==> src/rtl/can_uart_formatter_if.sv <==
// Frame input and line output bundle between the CAN receive path, the formatter and uart_tx.
`timescale 1ns/1ps
interface can_uart_formatter_if;
    logic        frame_valid;
    logic [10:0] can_id;
    logic [3:0]  can_dlc;
    logic [63:0] can_data;
    logic [63:0] tx_data;
    logic [1:0]  uart_start;

    modport master (
        output frame_valid, can_id, can_dlc, can_data,
        input  tx_data, uart_start
    );

    modport slave (
        input  frame_valid, can_id, can_dlc, can_data,
        output tx_data, uart_start
    );
endinterface

==> src/rtl/can_uart_formatter.sv <==
// Turns each CAN frame into three 8-character ASCII lines for uart_tx.
// The lines are paced by a fixed line-time counter, and one further frame can wait in a pending buffer.
`timescale 1ns/1ps
module can_uart_formatter #(
    parameter int LINE_CYCLES = 108500
) (
    input  logic                clk,
    input  logic                rst,
    can_uart_formatter_if.slave bus,
    output logic                busy,
    output logic [7:0]          drop_cnt
);
    localparam int CW = $clog2(LINE_CYCLES) + 1;
    localparam logic [CW-1:0] WAIT_LOAD = CW'(LINE_CYCLES - 2);

    typedef enum logic [1:0] {IDLE, SEND, WAIT} state_t;
    state_t state;

    logic          pend_valid;
    logic [10:0]   pend_id;
    logic [3:0]    pend_dlc;
    logic [63:0]   pend_data;

    logic [10:0]   id;
    logic [3:0]    dlc_c;
    logic [63:0]   data;
    logic [1:0]    line_idx;
    logic [CW-1:0] cnt;

    logic [63:0]   tx_data;
    logic [1:0]    uart_start;
    logic [63:0]   line_text;
    logic          consume;
    logic          accept;

    function automatic logic [7:0] hex_char(input logic [3:0] n);
        return (n < 4'd10) ? (8'h30 + {4'h0, n}) : (8'h37 + {4'h0, n});
    endfunction

    // Bytes beyond the clamped DLC print as "--".
    function automatic logic [15:0] byte_text(input logic [7:0] b, input logic [3:0] idx,
                                              input logic [3:0] dlc);
        if (idx < dlc)
            return {hex_char(b[7:4]), hex_char(b[3:0])};
        return 16'h2D2D;
    endfunction

    always_comb begin
        line_text = '0;
        case (line_idx)
            2'd0: line_text = {8'h49, hex_char({1'b0, id[10:8]}), hex_char(id[7:4]),
                               hex_char(id[3:0]), 8'h20, 8'h4C, hex_char(dlc_c), 8'h20};
            2'd1: begin
                for (int i = 0; i < 4; i++)
                    line_text[63-16*i -: 16] = byte_text(data[63-8*i -: 8], 4'(i), dlc_c);
            end
            default: begin
                for (int i = 0; i < 4; i++)
                    line_text[63-16*i -: 16] = byte_text(data[31-8*i -: 8], 4'(i + 4), dlc_c);
            end
        endcase
    end

    // A strobe may refill the buffer in the same cycle that IDLE empties it.
    assign consume = (state == IDLE) && pend_valid;
    assign accept  = bus.frame_valid && (!pend_valid || consume);

    always_ff @(posedge clk) begin
        if (rst) begin
            state      <= IDLE;
            pend_valid <= 1'b0;
            pend_id    <= '0;
            pend_dlc   <= '0;
            pend_data  <= '0;
            id         <= '0;
            dlc_c      <= '0;
            data       <= '0;
            line_idx   <= '0;
            cnt        <= '0;
            tx_data    <= '0;
            uart_start <= 2'b00;
            busy       <= 1'b0;
            drop_cnt   <= '0;
        end else begin
            uart_start <= 2'b00;

            case (state)
                IDLE: begin
                    if (pend_valid) begin
                        id       <= pend_id;
                        dlc_c    <= (pend_dlc > 4'd8) ? 4'd8 : pend_dlc;
                        data     <= pend_data;
                        line_idx <= 2'd0;
                        busy     <= 1'b1;
                        state    <= SEND;
                    end
                end
                SEND: begin
                    tx_data    <= line_text;
                    uart_start <= 2'b01;
                    cnt        <= WAIT_LOAD;
                    state      <= WAIT;
                end
                WAIT: begin
                    if (cnt == '0) begin
                        if (line_idx < 2'd2) begin
                            line_idx <= line_idx + 2'd1;
                            state    <= SEND;
                        end else begin
                            busy  <= 1'b0;
                            state <= IDLE;
                        end
                    end else begin
                        cnt <= cnt - 1'b1;
                    end
                end
                default: state <= IDLE;
            endcase

            if (accept) begin
                pend_valid <= 1'b1;
                pend_id    <= bus.can_id;
                pend_dlc   <= bus.can_dlc;
                pend_data  <= bus.can_data;
            end else if (consume) begin
                pend_valid <= 1'b0;
            end

            if (bus.frame_valid && !accept && drop_cnt != 8'hFF)
                drop_cnt <= drop_cnt + 8'd1;
        end
    end

    assign bus.tx_data    = tx_data;
    assign bus.uart_start = uart_start;
endmodule

==> src/flat_wrapper.sv <==
// flat-port wrapper written by rule: the top's interface ports become plain ports
module can_uart_formatter_flat 
#(
    parameter int LINE_CYCLES = 108500
)
  (clk, rst, busy, drop_cnt, bus_frame_valid, bus_can_id, bus_can_dlc, bus_can_data, bus_tx_data, bus_uart_start);
  can_uart_formatter_if bus_i ();
  input  logic clk;
  input  logic rst;
  output logic busy;
  output logic [7:0] drop_cnt;
  input wire logic [$bits(bus_i.frame_valid)-1:0] bus_frame_valid;
  input wire logic [$bits(bus_i.can_id)-1:0] bus_can_id;
  input wire logic [$bits(bus_i.can_dlc)-1:0] bus_can_dlc;
  input wire logic [$bits(bus_i.can_data)-1:0] bus_can_data;
  output wire logic [$bits(bus_i.tx_data)-1:0] bus_tx_data;
  output wire logic [$bits(bus_i.uart_start)-1:0] bus_uart_start;
  assign bus_i.frame_valid = bus_frame_valid;
  assign bus_i.can_id = bus_can_id;
  assign bus_i.can_dlc = bus_can_dlc;
  assign bus_i.can_data = bus_can_data;
  assign bus_tx_data = bus_i.tx_data;
  assign bus_uart_start = bus_i.uart_start;
  can_uart_formatter #(.LINE_CYCLES(LINE_CYCLES)) u_core (.clk(clk), .rst(rst), .bus(bus_i), .busy(busy), .drop_cnt(drop_cnt));
endmodule
==> config.mk <==
export PLATFORM = asap7
export DESIGN_NAME = can_uart_formatter_flat
export DESIGN_NICKNAME = d
export VERILOG_FILES = /design/src/rtl/can_uart_formatter_if.sv /design/src/rtl/can_uart_formatter.sv /design/src/flat_wrapper.sv
export SDC_FILE = /design/constraint.sdc
export NUM_CORES = 1
export LEC_CHECK = 0
export BUFFER_PORTS_ARGS = -buffer_cell BUFx2_ASAP7_75t_R
export CORE_UTILIZATION = 60
export CORNER = BC
export CTS_BUF_LIST = BUFx8_ASAP7_75t_R
export DETAILED_ROUTE_END_ITERATION = 6
export PLACE_DENSITY = 0.84
export SLEW_MARGIN = 40
export SYNTH_ARGS = -nofsm -noshare
export SYNTH_HDL_FRONTEND = slang
export SYNTH_SLANG_ARGS = --single-unit
==> constraint.sdc <==
# times in ps, capacitances in fF
create_clock -name clk -period 267 [get_ports clk]
set_input_delay 26.7 -clock clk [delete_from_list [all_inputs] [get_ports clk]]
set_output_delay 26.7 -clock clk [all_outputs]
set_load 2 [all_outputs]
==> flow_metrics.env, run 1 <==
export IMPL_critPathRequiredTime_ps=322
export IMPL_rows=62
export IMPL_drive_above_1_share_pct=45.1
export IMPL_cts_tree="built"
export IMPL_r2r_start="u_core.state[0]"
export IMPL_cts_repair_resized=0
export IMPL_fp_dieH_um=18.9
export IMPL_r2r_setup_slack_ps=48
export IMPL_synthArstFlopShare_pct=0
export IMPL_r2r_end="u_core.data[44]"
export IMPL_ir_drop_v=0.00746
export IMPL_grtUsagem2_pct=31.0
export IMPL_synth_ff_type="DFFHQNx1"
export IMPL_grtUsageTotal_pct=12.7
export IMPL_grt_pass1_wl_mm=5.96
export IMPL_synth_area_leaders="DFFHQNx1 42%, OA211x2 12%, NAND2x1 7.3%"
export IMPL_ctsRootBufferMaster="BUFx8"
export IMPL_m4_usage_pct=2.96
export IMPL_grt_pass1_vias=11700
export IMPL_relSlewSlack_pct=67.8
export IMPL_clock_latency_ps=65
export IMPL_synthCells=1297
export IMPL_drt_iter0_markers=391
export IMPL_slew_viol_final=0
export IMPL_regArea_um2=72.0
export IMPL_pre_cts_ws_ps=52.9
export IMPL_dp_hpwl_mm=2.74
export IMPL_yosys_top_cells_count="247 x DFFHQNx1, 179 x OA211x2, 169 x INVx1"
export IMPL_dr_total_vias=13200
export IMPL_synth_cell_types=46
export IMPL_max_clock_path_buffers=3
export IMPL_yosysWarnings=1
export IMPL_core_area_um2=281
export IMPL_finalHoldViolations=0
export IMPL_die_area_um2=356
export IMPL_final_setup_skew_ps=4.47
export IMPL_synth_most_common_cell="DFFHQNx1"
export IMPL_cts_sinks=247
export IMPL_p_per_area_nw_per_um2=19200
export IMPL_cts_htree_levels=1
export IMPL_drt_total_wl_mm=3.87
export IMPL_grt_max_degree=51
export IMPL_finalSetupTns_ps=0
export IMPL_drv_cap=0
export IMPL_start_kind="register"
export IMPL_reg2reg_depth=5
export IMPL_m3_usage_pct=25.2
export IMPL_synth_area_um2=171
export IMPL_initial_utilization_pct=60.8
export IMPL_synth_seq_cells=247
export IMPL_cellLeakagePower_nw=126
export IMPL_setup_ws_ps=48.4
export IMPL_area_growth_syn_to_layout_pct=16.5
export IMPL_min_path_type="input pin to register"
export IMPL_tightest_slew_ps=103
export IMPL_p_total_mw=3.82
export IMPL_ant_nets=0
export IMPL_rsz0062_at_grt="no"
export IMPL_setup_worst_path_end_class="register"
export IMPL_min_period_ps=219
export IMPL_drc=0
export IMPL_yosysTopAreaCell="DFFHQNx1"
export IMPL_clkTransAtPathRegs_ps=12
export IMPL_final_setup_viol_count=0
export IMPL_finalCritPeriodShare_pct=81.9
export IMPL_nets=1650
export IMPL_grt_busiest_layer="M2"
export IMPL_hold_depth=3
export IMPL_first_pass_iters=5
export IMPL_crit_start="u_core.state[0]"
export IMPL_multi_input_comb_area_um2=83.3
export IMPL_endpoint="u_core.data[44]"
export IMPL_cts_buffers_inserted=28
export IMPL_gp_congestion=0.602
export IMPL_avgSynthCellArea_um2=0.132
export IMPL_die_w_um=18.9
export IMPL_wire_per_inst_um=2.26
export IMPL_worstSetupPathType="register to register"
export IMPL_num_fill_cells=1321
export IMPL_critPathArrivalTime_ps=273
export IMPL_status="finished clean"
export IMPL_via_per_inst=7.73
export IMPL_yosysSeqAreaShare_pct=42.2
export IMPL_synth_top_cell_area_share_pct=42.2
export IMPL_worstPathMaxFanout=27
export IMPL_diodes=0
export IMPL_port_buffers=147
export IMPL_fmax_mhz=4570
export IMPL_ios=157
export IMPL_overflow=0
layout by cell type (no fill, tap or decap), drive strengths merged:
| master | synthesis | layout |
|---|---|---|
| AND3 | 37 | 37 |
| AND5 | 5 | 5 |
| INV | 171 | 185 |
| OR2 | 7 | 7 |
| OAI22 | 5 | 5 |
| OA21 | 59 | 59 |
| NOR3 | 2 | 2 |
| OR5 | 4 | 4 |
| NOR2 | 14 | 14 |
| AO32 | 16 | 16 |
| XNOR2 | 35 | 35 |
| AO221 | 20 | 20 |
| OAI21 | 18 | 18 |
| NAND3 | 4 | 4 |
| AND4 | 11 | 11 |
| AOI21 | 30 | 30 |
| AO22 | 5 | 5 |
| AO21 | 84 | 84 |
| OA22 | 1 | 1 |
| BUF | 105 | 373 |
| OR3 | 32 | 32 |
| AO33 | 1 | 1 |
| OA33 | 3 | 3 |
| XOR2 | 4 | 4 |
| OA222 | 3 | 3 |
| AOI22 | 1 | 1 |
| AOI211 | 7 | 7 |
| NAND2 | 144 | 144 |
| TIELO | 1 | 9 |
| AND2 | 34 | 34 |
| OA211 | 179 | 179 |
| OR4 | 6 | 6 |
| AOI221 | 2 | 2 |
| DFFHQN | 247 | 247 |
area by class of cell:
class	count	area share (%)
inverters	171	3.79
well taps	124	1.82
repair buffers	338	12.8
clock buffers	35	3.08
clock inverters	14	0.315
flip-flops and latches	247	36.2
tie cells	9	0.198
multi-input cells	773	41.9
registers in the layout, summed over array words and instances, names as in the netlist, 4 cells and up:
signal	flops
u_core.drop_cnt	8
u_core.data	64
u_core.dlc_c	4
u_core.cnt	18
u_core.pend_data	64
u_core.id	11
u_core.pend_dlc	4
u_core.bus.tx_data	56
u_core.pend_id	11
report_power, final:
group          switching [mW]  internal (mW)
registers               0.135           1.63
clock network           0.489          0.600
logic                   0.472          0.493
total                    1.10           2.72
routing by layer:
| metal | part of all wire [%] | routed length (um) |
|---|---|---|
| M5 | 2.9 | 112 |
| M7 | 0 | 0 |
| M6 | 0.077 | 3 |
| M3 | 48 | 1840 |
| M2 | 36 | 1400 |
| M4 | 13 | 512 |
per-stage QoR:
step	instances	util, %	instance area, um^2	hold WS (ps)
3_3_place_gp	1503	64.3	181	35.1
3_5_place_dp	1503	64.3	181	35.6
2_1_floorplan	1305	-	171	34.0
5_1_grt	1711	70.8	199	3.36
4_1_cts	1711	70.8	199	3.15
6_report	1711	70.8	199	5.30
repair_timing:
action	4_1_cts	5_1_grt
hold buffers	159	0
setup buffers	0	0
endpoints found under the hold margin	80	0
worst min-delay path by stage:
stage	start	endpoint	slack, ps
2_1_floorplan	u_core.bus.tx_data[18]	u_core.bus.tx_data[18]	34
3_3_place_gp	u_core.bus.tx_data[19]	u_core.bus.tx_data[19]	35
3_5_place_dp	u_core.bus.tx_data[38]	u_core.bus.tx_data[38]	36
4_1_cts	bus_frame_valid	u_core.pend_valid	3
5_1_grt	bus_frame_valid	u_core.pend_valid	3
6_report	bus_frame_valid	u_core.pend_valid	5
worst max-delay path: stages, from the launching register on:
cell      delay, ps
DFFHQNx1         62
INVx2            23
OR3x2            38
BUFx3            32
NAND2x1          17
OA211x2          22
cells by family after synthesis:
group	after synthesis	synth area share (%)
xor gates and xnor gates	39	3.66
buffers and inverters	276	9.03
DFF	247	42.2
other	1	0.0256
AOI/OAI and AO/OA	434	28.7
and+or+nand+nor	300	16.4
Note: power is estimated with default switching activity, not from simulation.
==> inputs of run 2 (changes only) <==
ABC_AREA = 1   (was not set)
CORE_UTILIZATION = 55   (was 60)
PLACE_DENSITY = 0.81   (was 0.84)
clock period = 180 ps   (was 267 ps; I/O delays follow)
==> run 2 against run 1 <==
The run now ends with negative setup slack unresolved. Power is 130% higher. First-iteration DRC count is 26% lower. Clock power is 49% higher. Final cell count is 19% higher. Global-route usage is 0.20 points lower. Clock-buffer cell count is 1 lower. Worst setup slack worse by 54 ps. Hold slack better by 0.99 ps. Sequential share of layout area is 4.3 points lower. Critical path depth is 2 higher. Cell area is 14% higher.
==> flow_metrics.env, run 2 <==
export IMPL_yosysTopAreaCell="DFFHQNx1"
export IMPL_synth_comb_area_leader="compound AO/OA/AOI/OAI gates"
export IMPL_crit_chain="BUFx3 > AND2x2 > OAI21x1 > BUFx3 > BUFx10 > NAND2x1 > OA211x2"
export IMPL_cts_tree="built"
export IMPL_final_common_cell="BUFx2"
export IMPL_die_w_um=19.9
export IMPL_drt_total_wl_mm=4.21
export IMPL_slew_viol_final=0
export IMPL_synthArstFlopShare_pct=0
export IMPL_via_per_inst=7.04
export IMPL_cellLeakagePower_nw=146
export IMPL_diodes=0
export IMPL_die_area_um2=397
export IMPL_synth_area_leaders="DFFHQNx1 41%, AOI21x1 10%, AO21x1 10%"
export IMPL_clockPowerShare_pct=18.3
export IMPL_cts_sinks=247
export IMPL_final_cell_mix="388 x BUFx2, 245 x DFFHQNx1, 202 x AO21x1"
export IMPL_synth_simple_area_share_pct=14.8
export IMPL_fmax_mhz=5400
export IMPL_ios=157
export IMPL_final_area_um2=226
export IMPL_grt_pass1_vias=13500
export IMPL_grt_busiest_layer="M2"
export IMPL_final_setup_skew_ps=4.11
export IMPL_synth_seq_cells=247
export IMPL_grtUsagem2_pct=27.7
export IMPL_cts_buffers_inserted=28
export IMPL_ctsRootBufferMaster="BUFx8"
export IMPL_p_per_area_nw_per_um2=39100
export IMPL_cp_num_buf_inv=3
export IMPL_synth_cell_types=33
export IMPL_synth_most_common_cell="DFFHQNx1"
export IMPL_nets=1970
export IMPL_dp_hpwl_mm=2.78
export IMPL_finalCritPeriodShare_pct=103
export IMPL_grtUsageTotal_pct=12.5
export IMPL_synth_xor_area_share_pct=2.45
export IMPL_yosysWarnings=1
export IMPL_slowest_stage="DFFHQNx1"
export IMPL_status="complete, but fails checks"
export IMPL_finalSetupTns_ps=-166
export IMPL_grt_max_degree=61
export IMPL_area_growth_syn_to_layout_pct=28.0
export IMPL_start_kind="register"
export IMPL_setup_worst_path_end_class="register"
export IMPL_yosys_top_cells_count="247 x DFFHQNx1, 204 x AO21x1, 190 x INVx1"
export IMPL_reg_largest_list="u_core.data: 64 flops, u_core.pend_data: 64 flops, u_core.bus.tx_data: 56 flops"
export IMPL_yosysSeqAreaShare_pct=40.8
export IMPL_seq_power_share_pct=35.6
export IMPL_ir_drop_v=0.0134
export IMPL_drv_cap=0
export IMPL_port_buffers=147
export IMPL_r2r_setup_slack_ps=-5
export IMPL_synthCells=1407
export IMPL_m3_usage_pct=27.4
export IMPL_synth_adder_area_share_pct=0
export IMPL_synth_area_um2=177
export IMPL_clock_latency_ps=64
export IMPL_avgSynthCellArea_um2=0.126
export IMPL_setup_ws_ps=-5.12
export IMPL_drt_iter0_markers=289
export IMPL_worstPathMaxFanout=25
export IMPL_final_setup_viol_count=62
export IMPL_switchingPower_mw=3.19
export IMPL_slowest_delay_ps=40
export IMPL_drc=0
export IMPL_core_area_um2=319
export IMPL_critPathRequiredTime_ps=235
export IMPL_cts_htree_levels=1
export IMPL_critPathTopFamily="buffers and inverters"
export IMPL_worstSetupPathType="register to register"
export IMPL_pre_cts_ws_ps=-8.69
export IMPL_first_pass_iters=4
export IMPL_min_path_type="input pin to register"
export IMPL_max_clock_path_buffers=3
export IMPL_m4_usage_pct=2.35
export IMPL_dr_total_vias=14300
export IMPL_p_comb_share_pct=46.1
export IMPL_relSlewSlack_pct=66.6
export IMPL_fp_dieH_um=19.9
export IMPL_clkTransAtPathRegs_ps=12
export IMPL_gp_congestion=0.605
export IMPL_synth_top_cell_area_share_pct=40.8
export IMPL_rows=66
export IMPL_overflow=0
export IMPL_initial_utilization_pct=55.5
export IMPL_grt_pass1_wl_mm=6.44
export IMPL_wire_per_inst_um=2.06
export IMPL_power_internal_mw=5.66
export IMPL_switching_share_pct=36.1
export IMPL_min_period_ps=185
export IMPL_synth_ff_type="DFFHQNx1"
export IMPL_critPathArrivalTime_ps=241
export IMPL_drive_above_1_share_pct=43.2
export IMPL_fin_util_pct=71.0
export IMPL_synth_compound_area_share_pct=33.3
export IMPL_finalHoldViolations=0
export IMPL_path_common_cell="BUFx3"
export IMPL_ant_nets=0
export IMPL_place_area_um2=197
export IMPL_tightest_slew_ps=107
export IMPL_failed_checks="negative setup slack"
export IMPL_rsz0062_at_grt="yes"
[run 2: kinds of logic (layout without fill, tap and decap cells)]
logic type | after synthesis | count (layout)
AO/OA/AOI/OAI | 558 | 558
buffers and inverters | 286 | 778
AND/OR/NAND/NOR | 288 | 288
other | 1 | 9
flip-flops | 247 | 247
XOR/XNOR | 27 | 27
[run 2: layout make-up]
cell class	count	area, um^2
inverters	192	8.66
fillers	1463	92.3
tie cells	9	0.394
flip-flops and latches	247	72.1
repair buffers	537	44.4
well taps	132	3.85
clock inverters	15	0.714
clock buffers	34	5.95
multi-input cells	873	90.1
[run 2: worst reg2reg max path, delay by kind of cell (launching register included)]
| family | cells | stage delay, ps |
|---|---|---|
| compound gates | 2 | 37 |
| buf+inv | 3 | 62 |
| flops | 1 | 40 |
| simple gates | 2 | 38 |
[run 2: power by group through the flow]
stage / logic, mW / registers (mW) / clock network (mW)
global route: 4.23 / 3.17 / 1.68
global placement: 3.64 / 3.20 / 0
detailed placement: 3.66 / 3.21 / 0
finish: 4.08 / 3.15 / 1.62
CTS: 3.90 / 3.15 / 1.61
floorplan: 2.76 / 3.19 / 0
[run 2: stage by stage]
stage / power, mW / hold WS (ps) / cells
after CTS: 8.65 / 2.14 / 2018
after detailed placement: 6.88 / 36.0 / 1717
after floorplan: 5.94 / 23.1 / 1415
after global routing: 9.08 / 3.43 / 2039
after global placement: 6.84 / 35.4 / 1717
final: 8.85 / 6.29 / 2039
[run 2: routing by layer]
| layer | wire [um] | share of wire (%) | up-vias |
|---|---|---|---|
| M1 | - | - | 5624 |
| M2 | 1470 | 35 | 7626 |
| M3 | 2160 | 51 | 943 |
| M4 | 434 | 10 | 152 |
| M5 | 145 | 3.4 | 2 |
| M6 | 0 | 0 | 2 |
| M7 | 0 | 0 | - |
[run 2: final timing paths]
| check | startpoint | endpoint | depth (start not counted) |
|---|---|---|---|
| hold / removal | rst | u_core.bus.uart_start[0] | 4 |
| setup reg to reg | u_core.state[1] | u_core.pend_data[34] | 7 |
| setup / recovery | u_core.state[1] | u_core.pend_data[34] | 7 |
| hold reg to reg | u_core.drop_cnt[5] | u_core.drop_cnt[5] | 1 |
[run 2: what timing repair did]
item | in CTS | in global routing
setup endpoints to repair | 21 | 104
hold endpoints to repair | 101 | 0
hold buffers | 241 | 0
cloned | 2 | 5
setup buffers | 9 | 16
pin swaps | 4 | 22
gates resized for setup | 9 | 34
==> inputs of run 3 (changes only) <==
--- a/config.mk
+++ b/config.mk
@@ -9,3 +9,3 @@
 export BUFFER_PORTS_ARGS = -buffer_cell BUFx2_ASAP7_75t_R
-export CORE_UTILIZATION = 55
+export CORE_UTILIZATION = 65
 export CORNER = BC
@@ -13,3 +13,3 @@
 export DETAILED_ROUTE_END_ITERATION = 6
-export PLACE_DENSITY = 0.81
+export PLACE_DENSITY = 0.88
 export SLEW_MARGIN = 40
==> constraint.sdc (replaced) <==
# times in ps, capacitances in fF
create_clock -name clk -period 238 [get_ports clk]
set_input_delay 59.5 -clock clk [delete_from_list [all_inputs] [get_ports clk]]
set_output_delay 59.5 -clock clk [all_outputs]
set_load 2 [all_outputs]
==> run 3 against run 2 <==
The flow now finishes without violations. Sequential cell count did not move. Routed wire length decreased by 15%. Final cell count fell by 18%. Sequential share of layout area increased by 5.1 points. Power is 31% lower. Clock power fell by 24%. Core utilization rose by 2.2 points. Cell area is 14% lower.
==> flow_metrics.env, run 3 (synthesis results as in run 2) <==
export IMPL_final_cell_mix="247 x DFFHQNx1, 204 x AO21x1, 194 x INVx1"
export IMPL_worstSetupPathType="register to register"
export IMPL_cellLeakagePower_nw=119
export IMPL_hold_buffers=0
export IMPL_finalSetupTns_ps=0
export IMPL_final_common_cell="DFFHQNx1"
export IMPL_final_setup_viol_count=0
export IMPL_overflow=0
export IMPL_grt_max_degree=80
export IMPL_ir_drop_v=0.0223
export IMPL_critPathArrivalTime_ps=274
export IMPL_first_pass_iters=4
export IMPL_critPathRequiredTime_ps=288
export IMPL_wire_per_inst_um=2.14
export IMPL_p_comb_share_pct=39.9
export IMPL_relSlewSlack_pct=31.9
export IMPL_die_area_um2=342
export IMPL_clock_latency_ps=63
export IMPL_diodes=0
export IMPL_num_fill_cells=1295
export IMPL_worstPathMaxFanout=18
export IMPL_ctsRootBufferMaster="BUFx8"
export IMPL_fin_util_pct=73.2
export IMPL_start_kind="register"
export IMPL_finalCritPeriodShare_pct=94.2
export IMPL_p_per_area_nw_per_um2=31100
export IMPL_drt_iter0_markers=355
export IMPL_drv_cap=0
export IMPL_timing_hold_ws_ps=15.5
export IMPL_dr_total_vias=12500
export IMPL_cts_htree_levels=1
export IMPL_final_setup_skew_ps=4.54
export IMPL_min_period_ps=224
export IMPL_slowest_stage="DFFHQNx1"
export IMPL_setup_worst_path_end_class="register"
export IMPL_area_growth_syn_to_layout_pct=10.2
export IMPL_clockPowerShare_pct=20.3
export IMPL_rows=60
export IMPL_drt_total_wl_mm=3.56
export IMPL_multi_input_comb_area_um2=89.3
export IMPL_finalHoldViolations=0
export IMPL_status="finished clean"
export IMPL_max_clock_path_buffers=3
export IMPL_rsz0062_at_grt="no"
export IMPL_crit_chain="NAND2x2 > NOR2x2 > NAND2x2 > NOR3x1 > NOR2x2 > OAI22x1 > AOI21x1"
export IMPL_initial_utilization_pct=66.5
export IMPL_clkTransAtPathRegs_ps=12
export IMPL_via_per_inst=7.48
export IMPL_power_internal_mw=3.85
export IMPL_post_cts_setup_buffer_count=0
export IMPL_grt_pass1_wl_mm=5.66
export IMPL_core_area_um2=266
export IMPL_fmax_mhz=4460
export IMPL_gp_congestion=0.624
export IMPL_fp_dieH_um=18.5
export IMPL_die_w_um=18.5
export IMPL_dp_hpwl_mm=2.66
export IMPL_port_buffers=147
export IMPL_cts_sinks=247
export IMPL_min_path_type="input pin to register"
export IMPL_ant_nets=0
export IMPL_slew_viol_final=0
export IMPL_regArea_um2=72.0
export IMPL_cts_tree="built"
export IMPL_switching_share_pct=36.5
export IMPL_drive_above_1_share_pct=28.8
export IMPL_cts_buffers_inserted=27
export IMPL_ios=157
export IMPL_seq_power_share_pct=39.9
export IMPL_switchingPower_mw=2.21
export IMPL_nets=1612
export IMPL_grt_pass1_vias=11500
export IMPL_cts_repair_resized=0
export IMPL_drc=0
export IMPL_slowest_delay_ps=51
export IMPL_tightest_slew_ps=218
export IMPL_reg_largest_list="u_core.data: 64 flops, u_core.pend_data: 64 flops, u_core.bus.tx_data: 56 flops"
export IMPL_grtUsageTotal_pct=12.4
## run 3: path summary, 6_finish.rpt
check                           cells past startpoint  slack (ps)                   end             start
worst max register to register                      7          14         u_core.cnt[1]     u_core.cnt[0]
worst max-delay path                                7          14         u_core.cnt[1]     u_core.cnt[0]
worst min-delay path                                2          15  u_core.pend_data[19]  bus_can_data[19]
worst min register to register                      1          36       u_core.data[55]   u_core.data[55]
## run 3: through the flow
stage / instances / instance area (um^2) / power [mW] / setup slack (ps)
finish: 1666 / 195 / 6.06 / 13.9
detailed placement: 1621 / 188 / 4.86 / 22.0
global placement: 1621 / 188 / 4.83 / 27.0
global route: 1666 / 195 / 6.23 / 8.96
CTS: 1666 / 195 / 6.05 / 18.1
floorplan: 1415 / 177 / 4.47 / 27.8
## run 3: layout make-up
type / instances / share of cell area (%)
clock buffers: 36 / 3.23
clock inverters: 9 / 0.232
inverters: 192 / 4.35
multi-input cells: 873 / 45.9
flip-flops and latches: 247 / 37.0
well taps: 120 / 1.80
tie cells: 9 / 0.202
repair buffers: 180 / 7.35
## run 3: routing by layer
layer	track usage, %	vias up	routed length [um]
M7	0	-	0
M6	0	0	0
M5	3.20	0	140
M4	3.19	139	415
M3	24.6	860	1700
M2	29.7	6560	1310
M1	-	4905	-
## run 3: worst max-delay path: cells and delay by family, from the launching register on
family / cells / cell delay, ps
and+or+nand+nor: 5 / 122
DFF: 1 / 51
AOI/OAI and AO/OA: 2 / 31
## run 3: power groups by stage
stage          sequential [mW]  combinational, mW  clock (mW)
2_1_floorplan             2.41               2.06           0
3_3_place_gp              2.46               2.37           0
3_5_place_dp              2.46               2.40           0
4_1_cts                   2.42               2.40        1.23
5_1_grt                   2.43               2.51        1.28
6_report                  2.42               2.42        1.23
